## config.mk

```make
export PLATFORM = ihp-sg13g2
export DESIGN_NAME = out_port_fifo
export DESIGN_NICKNAME = d
export VERILOG_FILES = /design/src/rtl/out_port_fifo.sv
export SDC_FILE = /design/constraint.sdc
export NUM_CORES = 1
export LEC_CHECK = 0
export ABC_AREA = 1
export CAP_MARGIN = 30
export CORE_MARGIN = 25
export CORE_UTILIZATION = 55
export CTS_CLUSTER_SIZE = 7
export DETAILED_ROUTE_END_ITERATION = 10
export DONT_BUFFER_PORTS = 1
export PLACE_DENSITY = 0.84
export SETUP_SLACK_MARGIN = 0.4
export SYNTH_ARGS = -nofsm -noshare
export SYNTH_HDL_FRONTEND = slang
export SYNTH_SLANG_ARGS = --single-unit
```

## constraint.sdc

```tcl
create_clock -name Clock -period 1.3 [get_ports Clock]
set_input_delay 0.13 -clock Clock [delete_from_list [all_inputs] [get_ports Clock]]
set_output_delay 0.13 -clock Clock [all_outputs]
set_load 0.05 [all_outputs]
```

## src/rtl/out_port_fifo.sv

```systemverilog
// Output-port FIFO: captures the bus once per OutPort assertion and
// hands words to a valid/ready consumer in arrival order.
module out_port_fifo #(
  parameter int WIDTH = 32,
  parameter int DEPTH = 4
) (
  input  logic                   Clock,
  input  logic                   Clear,
  input  logic                   OutPort,
  input  logic [WIDTH-1:0]       BusMuxOut,
  input  logic                   ovf_clr,
  input  logic                   out_ready,
  output logic                   out_valid,
  output logic [WIDTH-1:0]       out_data,
  output logic                   full,
  output logic                   empty,
  output logic [$clog2(DEPTH):0] count,
  output logic                   overflow
);
  localparam int AW = $clog2(DEPTH);

  logic [WIDTH-1:0] mem_q [DEPTH];
  logic [AW-1:0]    wr_q, wr_d;
  logic [AW-1:0]    rd_q, rd_d;
  logic [AW:0]      cnt_q, cnt_d;
  logic             ovf_q, ovf_d;
  logic             oe_q;
  logic             push_req, pop;
  logic             do_push, drop;

  assign push_req = OutPort & ~oe_q;
  assign empty    = (cnt_q == '0);
  assign full     = (cnt_q == (AW+1)'(DEPTH));
  assign pop      = ~empty & out_ready;
  // A full FIFO still accepts a push when a pop frees a slot that edge
  assign do_push  = push_req & (~full | pop);
  assign drop     = push_req & full & ~pop;

  always_comb begin
    wr_d  = wr_q;
    rd_d  = rd_q;
    cnt_d = cnt_q;
    ovf_d = ovf_q;
    if (do_push) wr_d = wr_q + 1'b1;
    if (pop)     rd_d = rd_q + 1'b1;
    unique case ({do_push, pop})
      2'b10:   cnt_d = cnt_q + 1'b1;
      2'b01:   cnt_d = cnt_q - 1'b1;
      default: cnt_d = cnt_q;
    endcase
    if (ovf_clr) ovf_d = 1'b0;
    if (drop)    ovf_d = 1'b1;
  end

  always_ff @(posedge Clock or negedge Clear) begin
    if (!Clear) begin
      wr_q  <= '0;
      rd_q  <= '0;
      cnt_q <= '0;
      ovf_q <= 1'b0;
      oe_q  <= 1'b0;
    end else begin
      wr_q  <= wr_d;
      rd_q  <= rd_d;
      cnt_q <= cnt_d;
      ovf_q <= ovf_d;
      oe_q  <= OutPort;
    end
  end

  always_ff @(posedge Clock) begin
    if (do_push) mem_q[wr_q] <= BusMuxOut;
  end

  assign out_valid = ~empty;
  assign out_data  = empty ? '0 : mem_q[rd_q];
  assign count     = cnt_q;
  assign overflow  = ovf_q;
endmodule

```

After elaboration in Yosys (flattened, before gate mapping):

Memory sizes are Yosys's and may differ from the RTL's.
Index checks and enable logic that the tools add are counted.

* reduce and logical (&&, ||, !) cells: 3
* add/sub/neg operators: 4
* multiplexer cells: 6
* eq/ne operators: 3
* bitwise gates (word level): 10

Operators with widths (count)
* 2-to-1 mux 32 bit: 1
* one-hot mux 3 bit (2 select lines): 1
* AND 1 bit: 5
* adder 2 x 1 -> 2 bit, second input constant: 2
* 2-to-1 mux 1 bit: 4
* inverter 1 bit: 4
* nonzero test 2 bit: 2
* adder 3 x 1 -> 3 bit, second input constant: 1
* == test 3 bit, second input constant: 1
* logical NOT 3 bit: 1
* subtractor 3 x 1 -> 3 bit, second input constant: 1
* == test 2 x 1 -> 1 bit, second input constant: 1
* == test 2 bit, second input constant: 1
* OR 1 bit: 1

* output and inout port bits: 39
* bits in writable memories: 128
* bits of input ports: 37
* logic and storage cells: 32
* memories: 1
* register bits after elaboration: 9

Memory list
* mem_q: words 4, bits a word 32, rd ports 1, clocked after Yosys merged registers in 0, write ports 1, RTL line 22 `logic [WIDTH-1:0] mem_q [DEPTH];`

Depth between registers and ports, before layout:

Gate-level depths: netlist of the first run.

* word-level depth: 7
* depth in mapped cells: 10
* mapped depth without buffers: 8

Least setup slack after synthesis of the first run:

Ideal clock, no wire load.

* kind: reg-to-output
* from: register cnt_q[0] (netlist: count[0])
* to: output out_data[22]
* path buffers: 1
* stages on the path, launching flop included: 6
* required time: 1.170 ns
* arrival: 1.372 ns
* setup slack: -0.202 ns
* cells stage by stage: dfrbpq_1 -> nor2_2 -> nand2_2 -> inv_1 -> buf_1 -> a21oi_1

* longest elaborated chain between the ends: 2

Ends and longest elaborated chain
* start: declaration: RTL line 25 `logic [AW:0] cnt_q, cnt_d;`
* start signal: assignment: RTL line 65 `cnt_q <= cnt_d;`
* logical NOT 3 bit: RTL line 32 `assign empty = (cnt_q == '0);`
* via empty: RTL line 16 `output logic empty,`
* 2-to-1 mux 32 bit: RTL line 76 `assign out_data = empty ? '0 : mem_q[rd_q];`
* end: declaration: RTL line 14 `output logic [WIDTH-1:0] out_data,`

The timed path passes the listed nets, and every way through them passes these cells.

Final worst setup path of the first run:

* from: register rd_q[0]
* to: output out_data[18]

* longest elaborated chain between the ends: 2

Ends and longest elaborated chain
* start: declaration: RTL line 24 `logic [AW-1:0] rd_q, rd_d;`
* start signal: assignment: RTL line 64 `rd_q <= rd_d;`
* memory (4 x 32 bit)
* 2-to-1 mux 32 bit: RTL line 76

No other way between the ends.

==> results of run 1 <==
==> power groups by stage <==
stage          registers, mW  clock network, mW  logic, mW
2_1_floorplan           9.14                  0       5.81
3_3_place_gp            9.24                  0       8.52
3_5_place_dp            9.30                  0       8.69
4_1_cts                 9.33               5.24       10.5
5_1_grt                 9.76               5.67       13.4
6_report                9.70               5.53       12.9
==> per-layer routing <==
layer | vias up | share of wire
Metal1 | 3170 | -
Metal2 | 3802 | 0.47
Metal3 | 847 | 0.37
Metal4 | 28 | 0.15
Metal5 | - | 0.0032
==> cell families after synthesis <==
kind of cell | Yosys count | share of synthesized area
AOI/OAI and AO/OA | 226 | 0.1641
other | 1 | 0.0005810
xor gates and xnor gates | 4 | 0.004648
buffers and inverters | 128 | 0.1165
and+or+nand+nor | 254 | 0.1769
DFF | 137 | 0.5373
==> Yosys cell counts <==
| library cell | instances |
|---|---|
| tiehi | 1 |
| o21ai_1 | 162 |
| xnor2_1 | 3 |
| nand2_2 | 42 |
| xor2_1 | 1 |
| buf_8 | 20 |
| and2_1 | 1 |
| nor2b_1 | 1 |
| inv_4 | 1 |
| nor2_1 | 2 |
| nand2_1 | 97 |
| nand3_1 | 42 |
| dfrbpq_1 | 137 |
| nand4_1 | 1 |
| nand2b_2 | 1 |
| buf_16 | 8 |
| buf_1 | 19 |
| nor3_1 | 1 |
| nor2_2 | 1 |
| nand2b_1 | 65 |
| a21oi_1 | 64 |
| buf_2 | 5 |
| inv_1 | 73 |
| buf_4 | 2 |
==> flip-flops by register name (all words and copies together) (netlist names) <==
name,count
mem_q,128
rd_q,2
overflow,1
count,3
oe_q,1
wr_q,2
==> worst paths after layout <==
kind,from,cells past startpoint,endpoint
min,out_ready,5,wr_q[0]
max,rd_q[0],7,out_data[18]
min in group asynchronous,Clear,1,rd_q[1]
max in group asynchronous,Clear,2,count[1]
max reg2reg,count[1],11,mem_q[2][17]
min reg2reg,mem_q[1][22],2,mem_q[1][22]
==> repair_timing <==
| action | 4_1_cts | 5_1_grt |
|---|---|---|
| pin swaps | 21 | 34 |
| endpoints found under the setup margin | 171 | 170 |
| setup buffers | 38 | 26 |
| hold buffers | 36 | 0 |
| gates resized for setup | 266 | 118 |
| hold endpoints to repair | 144 | 0 |
| gates cloned | 0 | 0 |
==> worst register-to-register path, stage by stage (launching register included) <==
cell	delay [ns]
dfrbpq_2	0.20
nor2_2	0.05
buf_2	0.08
nand3_1	0.07
nand2_2	0.13
inv_4	0.06
nand3_1	0.15
buf_2	0.15
buf_16	0.10
buf_16	0.08
buf_16	0.07
o21ai_1	0.15
==> per-stage QoR <==
stage                     hold WS (ns)  std cells  setup WS [ns]  cell area [um2]
final                           0.2136       1116        -0.1997            20420
after global routing            0.1739       1116        -0.2847            20420
after CTS                     0.002199       1089       -0.05387            18740
after detailed placement        0.1657        956       0.004480            14330
after global placement          0.1657        956        0.06179            14330
after floorplan                 0.1622        877         0.1994            14180
==> layout make-up <==
class,instances,area (um2),share of cell area
sequential,137,6721,0.3291
tie,128,929.0,0.04549
timing repair buffer,234,5802,0.2841
multi-input combinational,484,4959,0.2428
clock inverter,9,48.99,0.002399
clock buffer,50,1511,0.07401
inverter,74,450.0,0.02203
==> impl_metrics.csv, run 1 <==
group,metric,value,unit
cells_and_area,fillers,394,
detailed_routing,drc_errors,0,
yosys,yosys_warnings,1,
clocking,cts_made_buffers,49,
global_routing,busiest_layer,"Metal2",
status,violations,"max-fanout violations, negative setup slack",
cells_and_area,fin_util,0.9220,
yosys,synth-seq-cells,137,
clocking,root_buffer,"buf_8",
pwr,combPwrFrac,0.458,
yosys,netlist.area_leader.share,0.5373,
floorplanning,nWellTaps,0,
cells_and_area,layout_commonest_cell,"o21ai_1",
timing,rsz0062_at_grt,"true",
yosys,synth_cell_types,24,
pwr,post-layout-total-power,28.08,mW
critical_path,cp_slowest_cell,"dfrbpq_2",
run,maxCapViolCount,0,
clocking,h-tree-depth,5,
yosys,synth.cell_area,0.01249,mm2
timing,final.period_utilization,1.154,
clocking,clk_pin_slew,0.03,ns
global_routing,gr-usage-metal4,0.01746,
critical_path,crit_fanout,8,
global_routing,grt_pass1_vias,6997,
global_routing,grt_overflow,0,
detailed_routing,drt_iter0_drc,1032,
yosys,synth_seq_area_share,0.5373,
cells_and_area,diodes,0,
detailed_routing,totalWireLength,46.16,mm
critical_path,path_buf_inv,4,
floorplanning,floorplan.initialDensity,0.5640,
timing,drv_fanout,1,
critical_path,worstPathRequired,1.17,ns
pwr,powerDensity,1375,mW/mm2
floorplanning,fp.coreArea,0.02215,mm2
pwr,p_switching,9.850,mW
clocking,cts_tree,"built",
timing,setup_ws,-0.1997,ns
timing,hold_viol,0,
detailed_routing,dr_wl_metal4,7.133,mm
yosys,synth_area_leaders,"dfrbpq_1 54%, o21ai_1 12%, nand2_1 5.6%",
timing,fin_crit,1.500,ns
cells_and_area,drive_above_1_share,0.3692,
critical_path,endpoint_kind,"output pin",
detailed_routing,wl_metal2,21.81,mm
timing,setup_violations,121,
critical_path,slowest_delay,0.26,ns
pwr,vdd_drop_max,16630,uV
critical_path,reg2reg_setup_slack,-0.15,ns
pwr,pwr-share-clk,0.197,
critical_path,worstSetupStartpointType,"flip-flop",
timing,slew_headroom,0.8887,
status,status,"complete, but fails checks",
detailed_routing,num_vias,7847,
floorplanning,dieHeight,200.7,um
placed_design,io_buffers,0,
cells_and_area,synthToLayoutAreaGrowth,63.47,%
global_routing,grt_pass1_wl,52.69,mm
floorplanning,die_x,200.7,um
critical_path,critPathKind,"reg2out",
yosys,syn_inst,750,
global_routing,gr-usage-metal2,0.3114,
pwr,p_int,18.23,mW
critical_path,cp_cell_sequence,"inv_8 > buf_16 > buf_16 > nand2b_1 > nand3_1 > a21oi_2 > buf_8",
clocking,cts_buffer_depth,3,
floorplanning,ios,76,
detailed_routing,wire_per_inst,41.37,um
critical_path,arrival,1.37,ns
pwr,swShare,0.3508,
placed_design,gp_congestion,0.4805,
floorplanning,dieArea,0.04028,mm2
clocking,numClockSinks,137,
placed_design,hpwl,17.22,mm
global_routing,grt_usage,0.1170,
cells_and_area,nNetsFinal,1145,
yosys,synth_top_cell_by_area,"dfrbpq_1",
detailed_routing,ant_nets,0,
pwr,p_leak,412.5,nW
timing,fmax,666.8,MHz
timing,skew,0.01569,ns
timing,tightest_slew,0.2790,ns
critical_path,critPathMostFrequentCell,"buf_16",
global_routing,metal3_usage,0.1585,
detailed_routing,drt_first_pass_iters,5,
pwr,power_frac_seq,0.345,
min_path,hp-class,"in2reg",
critical_path,path_delay_family,"buffers and inverters",
cells_and_area,most-common-layout-cells,"162 x o21ai_1, 133 x nand2_2, 132 x dfrbpq_1",
detailed_routing,dr_wl_metal3,17.07,mm
clocking,insertion_delay,0.38,ns
global_routing,antenna_found_initial,0,
detailed_routing,viasPerCell,7.031,
floorplanning,rows,39,
timing,slew_viol_final,0,
timing,setup_tns,-8.354,ns
global_routing,grt_max_degree,17,
yosys,syn_area_per_cell,16.66,um2
No activity file was read; power rests on OpenSTA's default activity.
==> inputs of run 2 (changes only) <==
--- a/config.mk
+++ b/config.mk
@@ -9,11 +9,10 @@
 export CAP_MARGIN = 30
 export CORE_MARGIN = 25
 export CORE_UTILIZATION = 55
-export CTS_CLUSTER_SIZE = 7
+export CTS_CLUSTER_SIZE = 6
 export DETAILED_ROUTE_END_ITERATION = 10
 export DONT_BUFFER_PORTS = 1
 export PLACE_DENSITY = 0.84
-export SETUP_SLACK_MARGIN = 0.4
 export SYNTH_ARGS = -nofsm -noshare
 export SYNTH_HDL_FRONTEND = slang
 export SYNTH_SLANG_ARGS = --single-unit
==> run 2 against run 1 <==
Against the previous run: the flow still finishes with violations (max-fanout violations, negative setup slack); global-route usage fell by 2.9 points; die area unchanged; critical path depth increased by 2; fmax rose by 5.1%; routed wire length down 40%; combinational power fell by 20%; largest cell class unchanged; total power down 12%; final area shrank 15%; sequential power is 4.9% lower; critical path type unchanged; via count decreased by 21%.
==> impl_metrics.csv, run 2 (synthesized netlist as in run 1, its figures left out) <==
group,metric,value,unit
critical_path,reg2reg_from,"count[1]",
cells_and_area,diodes,0,
critical_path,critPathKind,"reg2out",
detailed_routing,num_vias,6222,
cells_and_area,most-common-layout-cells,"162 x o21ai_1, 135 x dfrbpq_1, 128 x tiehi",
timing,setup_ws,-0.1270,ns
pwr,power_frac_seq,0.372,
cells_and_area,synthToLayoutAreaGrowth,38.90,%
pwr,swShare,0.3122,
floorplanning,floorplan.initialDensity,0.5640,
critical_path,startpoint,"rd_q[0]",
pwr,combPwrFrac,0.417,
timing,holdWs,0.04314,ns
pwr,p_switching,7.740,mW
cells_and_area,largest_register,"mem_q",
pwr,p_leak,495.4,nW
floorplanning,nWellTaps,0,
min_path,hp-class,"in2reg",
timing,skew,0.008514,ns
detailed_routing,ant_nets,0,
cells_and_area,drive_above_1_share,0.2364,
placed_design,dpl.cell_count,968,
cells_and_area,layout_commonest_cell,"o21ai_1",
placed_design,hpwl,17.33,mm
critical_path,path_buf_inv,7,
timing,drv_fanout,1,
global_routing,grt_max_degree,17,
timing,fin_crit,1.427,ns
cells_and_area,final_area,0.01735,mm2
pwr,pwr-share-clk,0.211,
run,maxCapViolCount,0,
detailed_routing,viasPerCell,5.745,
clocking,cts_buffer_depth,3,
clocking,insertion_delay,0.37,ns
placed_design,io_buffers,0,
floorplanning,dieArea,0.04028,mm2
clocking,cts_tree,"built",
critical_path,crit_fanout,6,
timing,final.period_utilization,1.098,
critical_path,cp_cell_sequence,"inv_4 > buf_8 > buf_16 > buf_16 > buf_1 > buf_1 > o21ai_1 > a21oi_2 > buf_8",
placed_design,dpl-instance-area,0.01406,mm2
min_path,worstHoldStart,"out_ready",
detailed_routing,drt_iter0_drc,463,
detailed_routing,drc_errors,0,
clocking,cts_made_buffers,49,
timing,setup_tns,-2.176,ns
critical_path,endpoint_kind,"output pin",
status,status,"complete, but fails checks",
cells_and_area,fin_util,0.7834,
clocking,clk_pin_slew,0.02,ns
global_routing,grt_overflow,0,
global_routing,grt_pass1_vias,6183,
critical_path,worstSetupStartpointType,"flip-flop",
global_routing,antenna_found_initial,0,
timing,setup_violations,32,
cells_and_area,largest_reg_flops,128,
timing,rsz0062_at_grt,"true",
status,violations,"max-fanout violations, negative setup slack",
global_routing,grt_pass1_wl,40.56,mm
timing,hold_viol,0,
floorplanning,ios,76,
pwr,p_int,17.05,mW
detailed_routing,totalWireLength,27.74,mm
timing,slew_viol_final,0,
cells_and_area,layoutNonFillerInstCount,1083,
clocking,root_buffer,"buf_8",
clocking,h-tree-depth,5,
placed_design,gp_congestion,0.4846,
placed_design,dp_slack,-0.01717,ns
critical_path,arrival,1.30,ns
critical_path,path_delay_family,"buffers and inverters",
detailed_routing,drt_first_pass_iters,5,
clocking,numClockSinks,137,
critical_path,cp_slowest_cell,"dfrbpq_2",
pwr,post-layout-total-power,24.79,mW
critical_path,worstPathRequired,1.17,ns
floorplanning,die_x,200.7,um
cells_and_area,nNetsFinal,1113,
timing,slew_headroom,0.8913,
pwr,powerDensity,1429,mW/mm2
floorplanning,dieHeight,200.7,um
critical_path,slowest_delay,0.19,ns
timing,tightest_slew,0.2726,ns
pwr,vdd_drop_max,45610,uV
floorplanning,fp.coreArea,0.02215,mm2
global_routing,grt_usage,0.08761,
timing,fmax,700.8,MHz
detailed_routing,wire_per_inst,25.62,um
floorplanning,rows,39,
[run 2: cell type report]
| cell class | count | area [um2] |
|---|---|---|
| sequential | 137 | 6715 |
| clock inverter | 9 | 48.99 |
| inverter | 74 | 420.9 |
| multi-input combinational | 484 | 4596 |
| clock buffer | 49 | 1504 |
| tie | 128 | 929.0 |
| timing repair buffer | 202 | 3137 |
| fill | 758 | 4797 |
[run 2: what timing repair did]
| action | CTS | global route |
|---|---|---|
| setup buffers | 8 | 12 |
| gates resized for setup | 122 | 44 |
| endpoints found under the setup margin | 39 | 101 |
| pin swaps | 35 | 29 |
| endpoints found under the hold margin | 142 | 0 |
| hold buffers | 37 | 0 |
[run 2: worst paths after layout]
check,endpoint,slack (ns),cells after the start
min in group asynchronous,wr_q[1],0.29,1
min,count[1],0.04,3
max,out_data[12],-0.13,9
max reg2reg,mem_q[1][12],0.06,9
max in group asynchronous,rd_q[0],0.67,2
min reg2reg,mem_q[2][24],0.28,2
[run 2: power by group through the flow]
stage	clock network (mW)	registers, mW	logic (mW)
3_3_place_gp	0	9.14	8.12
3_5_place_dp	0	9.19	8.32
5_1_grt	5.46	9.35	11.0
2_1_floorplan	0	9.06	5.18
4_1_cts	5.24	9.17	9.64
6_report	5.24	9.22	10.3
[run 2: layer usage]
metal | wire length, um | up-vias | global-route usage
Metal4 | 1459 | 2 | 0.002780
Metal5 | 29 | - | 0
Metal3 | 10900 | 244 | 0.1314
Metal2 | 15350 | 2879 | 0.2273
Metal1 | - | 3097 | -
[run 2: worst min-delay path, cell delays in order]
cell     delay (ns)
nand3_1        0.07
nand3_1        0.10
o21ai_1        0.05
